### config.mk
export PLATFORM = ihp-sg13g2
export DESIGN_NAME = mem_stage_flat
export DESIGN_NICKNAME = d
export VERILOG_FILES = /design/src/rtl/mem_stage_if.sv /design/src/rtl/mem_stage.sv /design/src/flat_wrapper.sv
export SDC_FILE = /design/constraint.sdc
export NUM_CORES = 1
export LEC_CHECK = 0
export BUFFER_PORTS_ARGS = -buffer_cell sg13g2_buf_2
export CORE_ASPECT_RATIO = 0.5
export CORE_UTILIZATION = 40
export CTS_BUF_LIST = sg13g2_buf_8
export DETAILED_ROUTE_END_ITERATION = 12
export GPL_ROUTABILITY_DRIVEN = 0
export GPL_TIMING_DRIVEN = 1
export PLACE_DENSITY = 0.79
export SYNTH_ARGS = -nofsm -noshare
export SYNTH_HDL_FRONTEND = slang
export SYNTH_SLANG_ARGS = --single-unit
### constraint.sdc
create_clock -name clock -period 1.55 [get_ports clock]
set_input_delay 0.0775 -clock clock [delete_from_list [all_inputs] [get_ports clock]]
set_output_delay 0.0775 -clock clock [all_outputs]
set_load 0.02 [all_outputs]
### src/rtl/mem_stage_if.sv
// EX/MEM -> MEM/WB stage bus bundle: upstream slot, data-memory port and writeback slot.
// The slave modport is the memory stage's view; master is the surrounding pipeline/memory.
interface mem_stage_if;
   localparam int unsigned DATA_W = 32;
   localparam int unsigned REG_W  = 5;

   logic              MEM_Valid;
   logic [DATA_W-1:0] MEM_ALUResult;
   logic [DATA_W-1:0] MEM_D2;
   logic [REG_W-1:0]  MEM_RD;
   logic              MEM_RegWrite;
   logic              MEM_MemToReg;
   logic              MEM_MEM_WEN;
   logic              MEM_MEM_REN;

   logic              dmem_req;
   logic              dmem_we;
   logic [DATA_W-1:0] dmem_addr;
   logic [DATA_W-1:0] dmem_wdata;
   logic              dmem_ack;
   logic [DATA_W-1:0] dmem_rdata;

   logic              mem_stall;
   logic              WB_Valid;
   logic              WB_RegWrite;
   logic [REG_W-1:0]  WB_RD;
   logic [DATA_W-1:0] WB_WriteData;
   logic              mem_misalign;
   logic              bus_err;

   modport slave (
      input  MEM_Valid, MEM_ALUResult, MEM_D2, MEM_RD,
             MEM_RegWrite, MEM_MemToReg, MEM_MEM_WEN, MEM_MEM_REN,
             dmem_ack, dmem_rdata,
      output dmem_req, dmem_we, dmem_addr, dmem_wdata,
             mem_stall, WB_Valid, WB_RegWrite, WB_RD, WB_WriteData,
             mem_misalign, bus_err
   );

   modport master (
      output MEM_Valid, MEM_ALUResult, MEM_D2, MEM_RD,
             MEM_RegWrite, MEM_MemToReg, MEM_MEM_WEN, MEM_MEM_REN,
             dmem_ack, dmem_rdata,
      input  dmem_req, dmem_we, dmem_addr, dmem_wdata,
             mem_stall, WB_Valid, WB_RegWrite, WB_RD, WB_WriteData,
             mem_misalign, bus_err
   );
endinterface

### src/rtl/mem_stage.sv
// Pipeline memory stage: issues one data-memory access per load/store, stalls upstream
// until ack or timeout, and produces the registered MEM/WB slot plus fault pulses.
module mem_stage #(
   parameter int unsigned ACK_TIMEOUT = 15
) (
   input logic        clock,
   input logic        reset,
   mem_stage_if.slave bus
);
   localparam int unsigned DATA_W = 32;
   localparam int unsigned REG_W  = 5;
   localparam int unsigned CNT_W  = (ACK_TIMEOUT < 2) ? 1 : $clog2(ACK_TIMEOUT + 1);
   localparam logic [CNT_W-1:0] CNT_LAST = CNT_W'(ACK_TIMEOUT - 1);

   localparam logic [0:0] ST_IDLE = 1'b0;
   localparam logic [0:0] ST_BUSY = 1'b1;

   logic [0:0]        r_state;
   logic [CNT_W-1:0]  r_cnt;
   logic              r_req;
   logic              r_we;
   logic [DATA_W-1:0] r_addr;
   logic [DATA_W-1:0] r_wdata;
   logic              r_wb_valid;
   logic              r_wb_rw;
   logic [REG_W-1:0]  r_wb_rd;
   logic [DATA_W-1:0] r_wb_data;
   logic              r_misalign;
   logic              r_bus_err;

   logic [0:0]        w_state_nxt;
   logic [CNT_W-1:0]  w_cnt_nxt;
   logic              w_req_nxt;
   logic              w_we_nxt;
   logic [DATA_W-1:0] w_addr_nxt;
   logic [DATA_W-1:0] w_wdata_nxt;
   logic              w_wb_valid_nxt;
   logic              w_wb_rw_nxt;
   logic [REG_W-1:0]  w_wb_rd_nxt;
   logic [DATA_W-1:0] w_wb_data_nxt;
   logic              w_misalign_nxt;
   logic              w_bus_err_nxt;
   logic              w_stall;

   logic              w_memop;
   logic              w_aligned;
   logic              w_rd_nz;
   logic              w_timeout;

   assign w_memop   = bus.MEM_Valid & (bus.MEM_MEM_WEN | bus.MEM_MEM_REN);
   assign w_aligned = (bus.MEM_ALUResult[1:0] == 2'b00);
   assign w_rd_nz   = (bus.MEM_RD != '0);
   assign w_timeout = (r_cnt == CNT_LAST);

   // Next-state and next-output logic; WB_Valid and fault pulses default low every cycle.
   always_comb begin
      w_state_nxt    = r_state;
      w_cnt_nxt      = r_cnt;
      w_req_nxt      = r_req;
      w_we_nxt       = r_we;
      w_addr_nxt     = r_addr;
      w_wdata_nxt    = r_wdata;
      w_wb_valid_nxt = 1'b0;
      w_wb_rw_nxt    = 1'b0;
      w_wb_rd_nxt    = r_wb_rd;
      w_wb_data_nxt  = r_wb_data;
      w_misalign_nxt = 1'b0;
      w_bus_err_nxt  = 1'b0;
      w_stall        = 1'b0;

      case (r_state)
         ST_IDLE: begin
            if (bus.MEM_Valid && !w_memop) begin
               w_wb_valid_nxt = 1'b1;
               w_wb_rd_nxt    = bus.MEM_RD;
               w_wb_data_nxt  = bus.MEM_ALUResult;
               w_wb_rw_nxt    = bus.MEM_RegWrite & w_rd_nz;
            end else if (w_memop && !w_aligned) begin
               w_wb_valid_nxt = 1'b1;
               w_wb_rd_nxt    = bus.MEM_RD;
               w_wb_data_nxt  = bus.MEM_ALUResult;
               w_misalign_nxt = 1'b1;
            end else if (w_memop) begin
               // A simultaneous WEN/REN is treated as a write.
               w_stall     = 1'b1;
               w_state_nxt = ST_BUSY;
               w_cnt_nxt   = '0;
               w_req_nxt   = 1'b1;
               w_we_nxt    = bus.MEM_MEM_WEN;
               w_addr_nxt  = bus.MEM_ALUResult;
               w_wdata_nxt = bus.MEM_D2;
            end
         end
         ST_BUSY: begin
            if (bus.dmem_ack) begin
               w_state_nxt    = ST_IDLE;
               w_req_nxt      = 1'b0;
               w_wb_valid_nxt = 1'b1;
               w_wb_rd_nxt    = bus.MEM_RD;
               w_wb_data_nxt  = bus.MEM_MemToReg ? bus.dmem_rdata : bus.MEM_ALUResult;
               w_wb_rw_nxt    = bus.MEM_RegWrite & ~r_we & w_rd_nz;
            end else if (w_timeout) begin
               w_state_nxt    = ST_IDLE;
               w_req_nxt      = 1'b0;
               w_wb_valid_nxt = 1'b1;
               w_wb_rd_nxt    = bus.MEM_RD;
               w_wb_data_nxt  = bus.MEM_ALUResult;
               w_bus_err_nxt  = 1'b1;
            end else begin
               w_stall   = 1'b1;
               w_cnt_nxt = r_cnt + CNT_W'(1);
            end
         end
         default: begin
            w_state_nxt = ST_IDLE;
            w_req_nxt   = 1'b0;
         end
      endcase
   end

   // State and registered outputs; reset abandons any in-flight access.
   always_ff @(posedge clock or negedge reset) begin
      if (!reset) begin
         r_state    <= ST_IDLE;
         r_cnt      <= '0;
         r_req      <= 1'b0;
         r_we       <= 1'b0;
         r_addr     <= '0;
         r_wdata    <= '0;
         r_wb_valid <= 1'b0;
         r_wb_rw    <= 1'b0;
         r_wb_rd    <= '0;
         r_wb_data  <= '0;
         r_misalign <= 1'b0;
         r_bus_err  <= 1'b0;
      end else begin
         r_state    <= w_state_nxt;
         r_cnt      <= w_cnt_nxt;
         r_req      <= w_req_nxt;
         r_we       <= w_we_nxt;
         r_addr     <= w_addr_nxt;
         r_wdata    <= w_wdata_nxt;
         r_wb_valid <= w_wb_valid_nxt;
         r_wb_rw    <= w_wb_rw_nxt;
         r_wb_rd    <= w_wb_rd_nxt;
         r_wb_data  <= w_wb_data_nxt;
         r_misalign <= w_misalign_nxt;
         r_bus_err  <= w_bus_err_nxt;
      end
   end

   assign bus.dmem_req     = r_req;
   assign bus.dmem_we      = r_we;
   assign bus.dmem_addr    = r_addr;
   assign bus.dmem_wdata   = r_wdata;
   assign bus.mem_stall    = w_stall;
   assign bus.WB_Valid     = r_wb_valid;
   assign bus.WB_RegWrite  = r_wb_rw;
   assign bus.WB_RD        = r_wb_rd;
   assign bus.WB_WriteData = r_wb_data;
   assign bus.mem_misalign = r_misalign;
   assign bus.bus_err      = r_bus_err;
endmodule

### src/flat_wrapper.sv
// flat-port wrapper written by rule: the top's interface ports become plain ports
module mem_stage_flat 
#(
   parameter int unsigned ACK_TIMEOUT = 15
)
  (clock, reset, bus_MEM_Valid, bus_MEM_ALUResult, bus_MEM_D2, bus_MEM_RD, bus_MEM_RegWrite, bus_MEM_MemToReg, bus_MEM_MEM_WEN, bus_MEM_MEM_REN, bus_dmem_ack, bus_dmem_rdata, bus_dmem_req, bus_dmem_we, bus_dmem_addr, bus_dmem_wdata, bus_mem_stall, bus_WB_Valid, bus_WB_RegWrite, bus_WB_RD, bus_WB_WriteData, bus_mem_misalign, bus_bus_err);
  mem_stage_if bus_i ();
  input logic clock;
  input logic reset;
  input wire logic [$bits(bus_i.MEM_Valid)-1:0] bus_MEM_Valid;
  input wire logic [$bits(bus_i.MEM_ALUResult)-1:0] bus_MEM_ALUResult;
  input wire logic [$bits(bus_i.MEM_D2)-1:0] bus_MEM_D2;
  input wire logic [$bits(bus_i.MEM_RD)-1:0] bus_MEM_RD;
  input wire logic [$bits(bus_i.MEM_RegWrite)-1:0] bus_MEM_RegWrite;
  input wire logic [$bits(bus_i.MEM_MemToReg)-1:0] bus_MEM_MemToReg;
  input wire logic [$bits(bus_i.MEM_MEM_WEN)-1:0] bus_MEM_MEM_WEN;
  input wire logic [$bits(bus_i.MEM_MEM_REN)-1:0] bus_MEM_MEM_REN;
  input wire logic [$bits(bus_i.dmem_ack)-1:0] bus_dmem_ack;
  input wire logic [$bits(bus_i.dmem_rdata)-1:0] bus_dmem_rdata;
  output wire logic [$bits(bus_i.dmem_req)-1:0] bus_dmem_req;
  output wire logic [$bits(bus_i.dmem_we)-1:0] bus_dmem_we;
  output wire logic [$bits(bus_i.dmem_addr)-1:0] bus_dmem_addr;
  output wire logic [$bits(bus_i.dmem_wdata)-1:0] bus_dmem_wdata;
  output wire logic [$bits(bus_i.mem_stall)-1:0] bus_mem_stall;
  output wire logic [$bits(bus_i.WB_Valid)-1:0] bus_WB_Valid;
  output wire logic [$bits(bus_i.WB_RegWrite)-1:0] bus_WB_RegWrite;
  output wire logic [$bits(bus_i.WB_RD)-1:0] bus_WB_RD;
  output wire logic [$bits(bus_i.WB_WriteData)-1:0] bus_WB_WriteData;
  output wire logic [$bits(bus_i.mem_misalign)-1:0] bus_mem_misalign;
  output wire logic [$bits(bus_i.bus_err)-1:0] bus_bus_err;
  assign bus_i.MEM_Valid = bus_MEM_Valid;
  assign bus_i.MEM_ALUResult = bus_MEM_ALUResult;
  assign bus_i.MEM_D2 = bus_MEM_D2;
  assign bus_i.MEM_RD = bus_MEM_RD;
  assign bus_i.MEM_RegWrite = bus_MEM_RegWrite;
  assign bus_i.MEM_MemToReg = bus_MEM_MemToReg;
  assign bus_i.MEM_MEM_WEN = bus_MEM_MEM_WEN;
  assign bus_i.MEM_MEM_REN = bus_MEM_MEM_REN;
  assign bus_i.dmem_ack = bus_dmem_ack;
  assign bus_i.dmem_rdata = bus_dmem_rdata;
  assign bus_dmem_req = bus_i.dmem_req;
  assign bus_dmem_we = bus_i.dmem_we;
  assign bus_dmem_addr = bus_i.dmem_addr;
  assign bus_dmem_wdata = bus_i.dmem_wdata;
  assign bus_mem_stall = bus_i.mem_stall;
  assign bus_WB_Valid = bus_i.WB_Valid;
  assign bus_WB_RegWrite = bus_i.WB_RegWrite;
  assign bus_WB_RD = bus_i.WB_RD;
  assign bus_WB_WriteData = bus_i.WB_WriteData;
  assign bus_mem_misalign = bus_i.mem_misalign;
  assign bus_bus_err = bus_i.bus_err;
  mem_stage #(.ACK_TIMEOUT(ACK_TIMEOUT)) u_core (.clock(clock), .reset(reset), .bus(bus_i));
endmodule
==> results of run 1 <==
## through the flow
step	utilization (%)	instance area [um^2]	worst slack (ps)	power, mW	cells
CTS	54.7	11100	196	7.77	574
finish	54.8	11100	203	7.72	575
detailed placement	52.7	10700	224	6.31	557
global placement	52.7	10700	253	6.29	557
global route	54.8	11100	103	8.00	575
floorplan	-	8540	557	5.60	307
## layer usage
metal	vias to the layer above	GRT usage, %	part of all wire, %
Metal5	-	0	0.031
Metal4	2	0.328	2.1
Metal3	52	8.98	32
Metal2	1553	22.6	66
Metal1	1724	-	-
## final timing paths
| kind | endpoint | slack, ps |
|---|---|---|
| max | u_core.bus.WB_WriteData[0] | 200 |
| min | u_core.bus.mem_misalign | 20 |
| max reg2reg | u_core.bus.WB_WriteData[0] | 200 |
| min reg2reg | u_core.bus.dmem_addr[0] | 270 |
| max in group asynchronous | u_core.bus.WB_RD[1] | 1000 |
| min in group asynchronous | u_core.bus.dmem_wdata[1] | 190 |
## cells by family after synthesis
group	share of synthesized area, %
AO/OA/AOI/OAI	1.25
buffers and inverters	3.14
flip-flops	64.2
multiplexers	28.0
AND/OR/NAND/NOR	3.31
## where the power goes
part           internal (mW)  switching [mW]  total, mW
clock                  0.800           0.657       1.46
combinational          0.712           0.734       1.45
sequential              4.62           0.204       4.82
total                   6.13            1.59       7.72
## cells in the mapped netlist, drive strengths merged
| cell | instances |
|---|---|
| a21o | 1 |
| a21oi | 2 |
| a22oi | 2 |
| and2 | 4 |
| buf | 17 |
| dfrbpq | 112 |
| inv | 5 |
| mux2 | 132 |
| nand2 | 3 |
| nand2b | 2 |
| nand3 | 7 |
| nand3b | 1 |
| nor2 | 4 |
| nor2b | 3 |
| nor3 | 2 |
| nor4 | 1 |
| o21ai | 6 |
| or3 | 1 |
| or4 | 2 |
## area by class of cell
class | instances | area [um^2]
Fill cell | 1040 | 9160
Sequential cell | 112 | 5490
Multi-Input combinational cell | 173 | 2790
Timing Repair Buffer | 268 | 2380
Clock buffer | 17 | 401
Inverter | 5 | 27.2
## worst register-to-register path, stage delays in order, from the launching register on
cell and delay (ps):
dfrbpq_1 210, nor2b_2 110, a21o_1 110, a22oi_1 350, buf_2 250, mux2_1 200
## flip-flops by register name, summed over array words and instances (netlist names), 4 cells and up
signal	flops
u_core.r_cnt	4
u_core.bus.dmem_addr	32
u_core.bus.WB_WriteData	32
u_core.bus.WB_RD	5
u_core.bus.dmem_wdata	32
==> out/metrics.yaml, run 1 <==
yosys:
  synth_nets: 416
  ys_types: 22
  ys_ff_latch: 112
  ys_seq_area_share_pct: 64.2
  synth_area_leaders: "dfrbpq_1 64%, mux2_1 28%, buf_4 1.4%"
  synth_area_um2: 8540
  synth_cells: 307
  yosysTopAreaCell: "dfrbpq_1"
  postSynthAreaPerCell_um2: 27.8
  ys_warn_count: 1
  synth_top_area_share_pct: 64.2
clock_network:
  clkTransAtPathRegs_ps: 30
  ctsRootBufferMaster: "buf_8"
  cts_sinks: 112
  cts_max_level: 4
  cts_buffers: 17
  cts_hold_buf: 0
  clk_latency_ps: 230
  ctsResizeCount: 0
  clockBufferDepth: 2
  cts_setup_buffers: 0
  cts_tree: "built"
worst_setup_path:
  path_delay_family: "compound AO/OA/AOI/OAI gates"
  cp_num_buf_inv: 1
  path_cells: "nor2b_2 > a21o_1 > a22oi_1 > buf_2 > mux2_1"
  critPathLaunch: "u_core.r_cnt[1]"
  cp.depth: 5
  max_stage_delay_ps: 350
  endpoint_kind: "flip-flop"
  crit_arrival_ps: 1450
  r2r_start: "u_core.r_cnt[1]"
  reg2reg_depth: 5
  cp_max_fo: 8
  worst_ep_required_time_ps: 1650
  cp-start-kind: "flip-flop"
  cp_slowest_cell: "a22oi_1"
  critPathKind: "reg2reg"
drt:
  drc: 0
  via_per_inst: 5.79
  post_drt_wl_per_cell_um: 34.0
  metal3_length_um: 6210
  drt_iter0_drc: 185
  drt_pass1_iterations: 4
  wirelength_um: 19600
  ant_nets: 0
  metal4WireLength_um: 406
  vias: 3331
  wl_metal2_um: 12900
sta:
  slew_viol_final: 0
  hold_ws_ps: 16.3
  drv_fanout: 1
  fin_tns_setup_ps: 0
  period_needed_ps: 1350
  finalSetupViolations: 0
  fmax_ghz: 0.742
  rsz0062_at_grt: "no"
  slew_headroom_pct: 82.7
  post-route-period-util_pct: 86.9
  hold_violations: 0
  clock_skew_ps: 5.61
  worstMarginPinSlew_ps: 434
floorplanning:
  dieWidth_um: 242
  nWellTaps: 0
  die-area_um2: 33400
  core_area_um2: 20200
  start_util_pct: 42.2
  io_pins: 217
  placementRows: 26
  fp.dieH_um: 138
min_path:
  hold_path.class: "in2reg"
  min_from: "bus_MEM_Valid"
  holdPathStages: 3
run_status:
  violations: "fanout limit"
  status: "finished with violations"
layout:
  mostFrequentLayoutCells: "223 x buf_2, 132 x mux2_1, 112 x dfrbpq_1, 42 x buf_1, 18 x buf_8"
  drive_gt1_share_pct: 42.3
  syn_to_final_growth_pct: 29.8
  n_antenna_cell: 0
  final_nets: 686
  final_common_cell: "buf_2"
placed_design:
  io_buffers: 216
  dp_hpwl_um: 16300
global_routing:
  grt_pass1_wl_um: 28200
  grt_max_degree: 17
  track_usage_pct: 7.57
  antenna_found_initial: 0
  grt_overflow_total: 0
  grt_pass1_vias: 3574
flow_run:
  maxCapViolCount: 0
power:
  power.leakage_nw: 662
  ir_drop_v: 0.00706
  powerDensity_nw_per_um2: 697
Power figures use the tool's default switching activity.
==> run 2, diff against run 1 <==
Settings changed: CORE_UTILIZATION 40 to 45, HOLD_SLACK_MARGIN set to 0.06, PLACE_DENSITY 0.79 to 0.86.
==> out/metrics.yaml, run 2 (same netlist as run 1, synthesis figures left out) <==
run_status:
  status: "finished with violations"
  violations: "fanout limit"
layout:
  n_antenna_cell: 0
  mostFrequentLayoutCells: "222 x buf_2, 132 x mux2_1, 112 x dfrbpq_1, 70 x dlygate4sd3_1, 40 x buf_1"
  stdcell_area_um2: 12200
  final_nets: 753
  num-fill-cells: 773
  drive_gt1_share_pct: 38.0
  syn_to_final_growth_pct: 43.0
  final_common_cell: "buf_2"
drt:
  metal4WireLength_um: 598
  drt_pass1_iterations: 4
  metal3_length_um: 7510
  drt_iter0_drc: 295
  drc: 0
  wl_metal2_um: 14200
  highest_layer: "Metal4"
  wirelength_um: 22300
  via_per_inst: 5.87
  post_drt_wl_per_cell_um: 34.7
  vias: 3768
  ant_nets: 0
clock_network:
  clockBufferDepth: 2
  cts_buffers: 17
  clkTransAtPathRegs_ps: 30
  clk_latency_ps: 230
  ctsRootBufferMaster: "buf_8"
  cts_tree: "built"
  cts_max_level: 4
  cts_sinks: 112
placed_design:
  io_buffers: 216
  dp_hpwl_um: 16300
  dp_worst_setup_slack_ps: 274
  place_area_um2: 10600
global_routing:
  grt_pass1_wl_um: 31800
  track_usage_pct: 9.40
  antenna_found_initial: 0
  grt_pass1_vias: 3949
  grt_max_degree: 17
  grt_overflow_total: 0
sta:
  slew_viol_final: 0
  post-route-period-util_pct: 92.6
  period_needed_ps: 1440
  finalSetupViolations: 0
  fin_ws_ps: 114
  worstMarginPinSlew_ps: 403
  rsz0062_at_grt: "no"
  slew_headroom_pct: 83.9
  fin_tns_setup_ps: 0
  clock_skew_ps: 4.09
  hold_violations: 0
  fmax_ghz: 0.697
  drv_fanout: 1
floorplanning:
  core_area_um2: 18400
  start_util_pct: 46.5
  nWellTaps: 0
  dieWidth_um: 230
  fp.dieH_um: 132
  io_pins: 217
  placementRows: 25
  die-area_um2: 30400
worst_setup_path:
  worst_ep_required_time_ps: 1470
  critPathKind: "in2out"
  rrSetupSlack_ps: 210
  endpoint_kind: "output port"
  path_cells: "dlygate4sd3_1 > buf_2 > nor2b_2 > nand3b_1 > buf_8 > buf_1 > o21ai_1 > buf_2"
  crit_path_frequent_cell: "buf_2"
  max_stage_delay_ps: 360
  cp-start-kind: "primary input"
  r2r_start: "u_core.r_cnt[2]"
  cp_slowest_cell: "dlygate4sd3_1"
  cp_max_fo: 8
  crit_path_end: "bus_mem_stall"
  crit_arrival_ps: 1360
  reg2reg_depth: 6
  r2r-end: "u_core.bus.WB_WriteData[26]"
  critPathLaunch: "bus_MEM_Valid"
flow_run:
  maxCapViolCount: 0
power:
  powerDensity_nw_per_um2: 647
  ir_drop_v: 0.00649
  power.leakage_nw: 509
min_path:
  hold_path.class: "in2async"
## run 2: changes by cell type in the layout (fill, tap and decap cells not counted)
cell,delta
buf_8,+1
nor2b_2,+1
buf_1,-2
dlygate4sd3_1,+69
buf_2,-1
nor2b_1,-1
## run 2: worst min path at each step
stage / from / end / cells after the start
finish: reset / u_core.bus.dmem_wdata[2] / 1
global route: reset / u_core.bus.dmem_wdata[2] / 1
CTS: bus_MEM_ALUResult[21] / u_core.bus.dmem_addr[21] / 2
detailed placement: bus_MEM_Valid / u_core.bus.mem_misalign / 3
global placement: bus_MEM_Valid / u_core.bus.mem_misalign / 3
floorplan: reset / u_core.bus.WB_RD[0] / 0
## run 2: cell type report
type                       instances  area, um^2  share of cell area [%]
sequential                       112        5490                    44.9
timing repair buffer             335        3510                    28.7
inverter                           5        27.2                   0.223
multi-input combinational        173        2790                    22.8
clock buffer                      17         401                    3.28
## run 2: what timing repair did
item                                    in CTS  in global routing
hold buffers                                68                  2
setup buffers                                0                  3
endpoints found under the hold margin       68                  2
gates resized for setup                      0                  3
endpoints found under the setup margin       0                  1
## run 2: routing by layer
metal   GRT usage (%)  vias to the layer above
Metal1              -                     1854
Metal2           27.4                     1804
Metal3           11.8                      110
Metal4         0.0577                        0
Metal5              0                        -
## run 2: critical path: cells and delay by family
kind                   cells  cell delay [ps]
and+or+nand+nor            2              340
AOI/OAI and AO/OA          1               80
buffers and inverters      5              860
## run 2: through the flow
stage,util [%],power (mW),hold slack (ps),instances
floorplan,-,5.60,168,307
global placement,57.9,6.27,250,552
detailed placement,57.9,6.32,253,552
finish,66.5,7.90,93.9,642
CTS,66.1,7.89,64.6,637
global route,66.5,8.16,71.6,642
## run 2: report_power, final
| part | switching [mW] | total (mW) | internal, mW |
|---|---|---|---|
| combinational | 0.781 | 1.58 | 0.804 |
| sequential | 0.227 | 4.84 | 4.62 |
| clock | 0.671 | 1.47 | 0.800 |
| total | 1.68 | 7.90 | 6.22 |
==> run 3, diff against run 2 <==
Settings changed: ABC_AREA set to 1, CAP_MARGIN set to 10, PLACE_DENSITY 0.86 to 0.84.
==> out/metrics.yaml, run 3 <==
sta:
  post-route-period-util_pct: 91.6
  fin_tns_setup_ps: 0
  drv_fanout: 1
  slew_viol_final: 0
  rsz0062_at_grt: "no"
  hold_ws_ps: 106
  slew_headroom_pct: 87.9
  fmax_ghz: 0.704
  finalSetupViolations: 0
  worstMarginPinSlew_ps: 303
  period_needed_ps: 1420
  hold_violations: 0
  clock_skew_ps: 7.28
run_status:
  status: "finished with violations"
  violations: "fanout limit"
power:
  powerDensity_nw_per_um2: 586
  ir_drop_v: 0.00785
  p_comb_share_pct: 20.2
  seqPwrFrac_pct: 60.9
  sw_frac_of_total_pct: 22.7
  power.share.clock_pct: 18.9
  p_sw_mw: 1.79
  internal-power_mw: 6.08
  power.leakage_nw: 613
global_routing:
  grt_overflow_total: 0
  grt_pass1_wl_um: 37500
  grt_pass1_vias: 5070
  grt_max_degree: 17
  antenna_found_initial: 0
  track_usage_pct: 9.56
floorplanning:
  die-area_um2: 34500
  core_area_um2: 21500
  start_util_pct: 46.5
  placementRows: 27
  dieWidth_um: 246
  fp.dieH_um: 140
  io_pins: 217
  nWellTaps: 0
clock_network:
  cts_buffers: 17
  clkTransAtPathRegs_ps: 40
  clockBufferDepth: 2
  ctsRootBufferMaster: "buf_8"
  cts_tree: "built"
  clk_latency_ps: 230
  cts_max_level: 4
  cts_sinks: 112
  ctsResizeCount: 0
yosys:
  yosysTopAreaCell: "dfrbpq_1"
  ys.flop_type: "dfrbpq_1"
  synth_cells: 595
  synth.most_common_cell: "dfrbpq_1"
  ys_seq_area_share_pct: 54.9
  ys_types: 21
  synth_compound_area_share_pct: 9.36
  synthTopCellsByCount: "112 x dfrbpq_1, 104 x nand2_1, 98 x inv_1"
  synth_comb_area_leader: "simple AND/OR/NAND/NOR gates"
  synth-xor-area-share_pct: 0
  ys_warn_count: 1
  postSynthAreaPerCell_um2: 16.8
  ys_ff_latch: 112
  synth_area_um2: 9990
  synthMuxAreaShare_pct: 0
  synth_area_leaders: "dfrbpq_1 55%, o21ai_1 8.4%, nand2_2 8.3%"
  synth_nets: 704
  synth_top_area_share_pct: 54.9
  synth-simple-area-share_pct: 21.7
drt:
  vias: 5135
  drc: 0
  wirelength_um: 25000
  drt_iter0_drc: 415
  post_drt_wl_per_cell_um: 26.5
  drt_pass1_iterations: 5
  ant_nets: 0
  via_per_inst: 5.45
layout:
  final_common_cell: "buf_2"
  final_nets: 1053
  syn_to_final_growth_pct: 34.6
  mostFrequentLayoutCells: "225 x buf_2, 112 x dfrbpq_1, 104 x nand2_1, 98 x inv_1, 92 x o21ai_1"
  drive_gt1_share_pct: 35.4
  n_antenna_cell: 0
worst_setup_path:
  critPathKind: "reg2out"
  worst_ep_required_time_ps: 1470
  crit_arrival_ps: 1340
  cp_max_fo: 7
  endpoint_kind: "output port"
  cp-start-kind: "flip-flop"
flow_run:
  maxCapViolCount: 0
min_path:
  hold_path.class: "in2reg"
placed_design:
  io_buffers: 216
  dp_hpwl_um: 18800
run 3: cell count changes in the layout (fill, tap and decap cells not counted), moves of 7 or more:
cell and change:
inv_1 +93, o21ai_1 +86, buf_1 +16, nand2_2 +76, nor2_1 +7, mux2_1 -132
nand3_1 +37, nand2_1 +101
run 3: final timing paths:
kind | slack [ps] | startpoint | endpoint | cells past startpoint
setup / recovery | 130 | u_core.r_state | bus_mem_stall | 7
hold / removal | 110 | bus_dmem_rdata[23] | u_core.bus.WB_WriteData[23] | 5
setup reg to reg | 170 | u_core.r_state | u_core.bus.WB_WriteData[27] | 6
hold reg to reg | 270 | u_core.bus.dmem_addr[1] | u_core.bus.dmem_addr[1] | 1
max in group asynchronous | 580 | reset | u_core.bus.WB_WriteData[6] | 4
min in group asynchronous | 440 | reset | u_core.bus.WB_WriteData[11] | 2
run 3: final cells by class:
type | count | area [um^2]
clock buffer | 17 | 401
fill | 1071 | 8020
inverter | 100 | 575
multi-input combinational | 348 | 3100
sequential | 112 | 5490
timing repair buffer | 365 | 3870
run 3: metal layers:
layer / track usage [%] / wire length, um
Metal2: 28.4 / 15100
Metal3: 11.6 / 8290
Metal4: 0.521 / 1580
Metal5: 0 / 30
run 3: timing repair:
action,4_1_cts,5_1_grt
setup buffers,0,0
hold buffers,73,1
endpoints found under the hold margin,71,1
run 3: logic make-up after synthesis:
group / Yosys count
simple gates: 246
buf+inv: 135
compound gates: 102
flops: 112
run 3: metrics by stage:
step           total power [mW]  worst slack (ps)  std cells  utilization [%]  area (um^2)
3_3_place_gp               6.25               307        851             55.1        11800
6_report                   7.88               130        942             62.6        13400
3_5_place_dp               6.30               227        851             55.1        11800
2_1_floorplan              5.58               612        595                -         9990
4_1_cts                    7.90               118        941             62.5        13400
5_1_grt                    8.18              15.0        942             62.6        13400
run 3: worst max-delay path: stages (launching register included):
cell	delay, ps
dfrbpq_1	320
inv_16	50
nand2_2	60
nor2_2	190
buf_1	180
inv_2	90
nand2_2	80
buf_2	130
run 3: power by group through the flow:
stage               clock, mW  sequential, mW  combinational (mW)
floorplan                   0            5.09               0.487
global placement            0            4.82                1.43
detailed placement          0            4.83                1.47
CTS                      1.51            4.79                1.59
global route             1.62            4.84                1.72
finish                   1.49            4.80                1.59
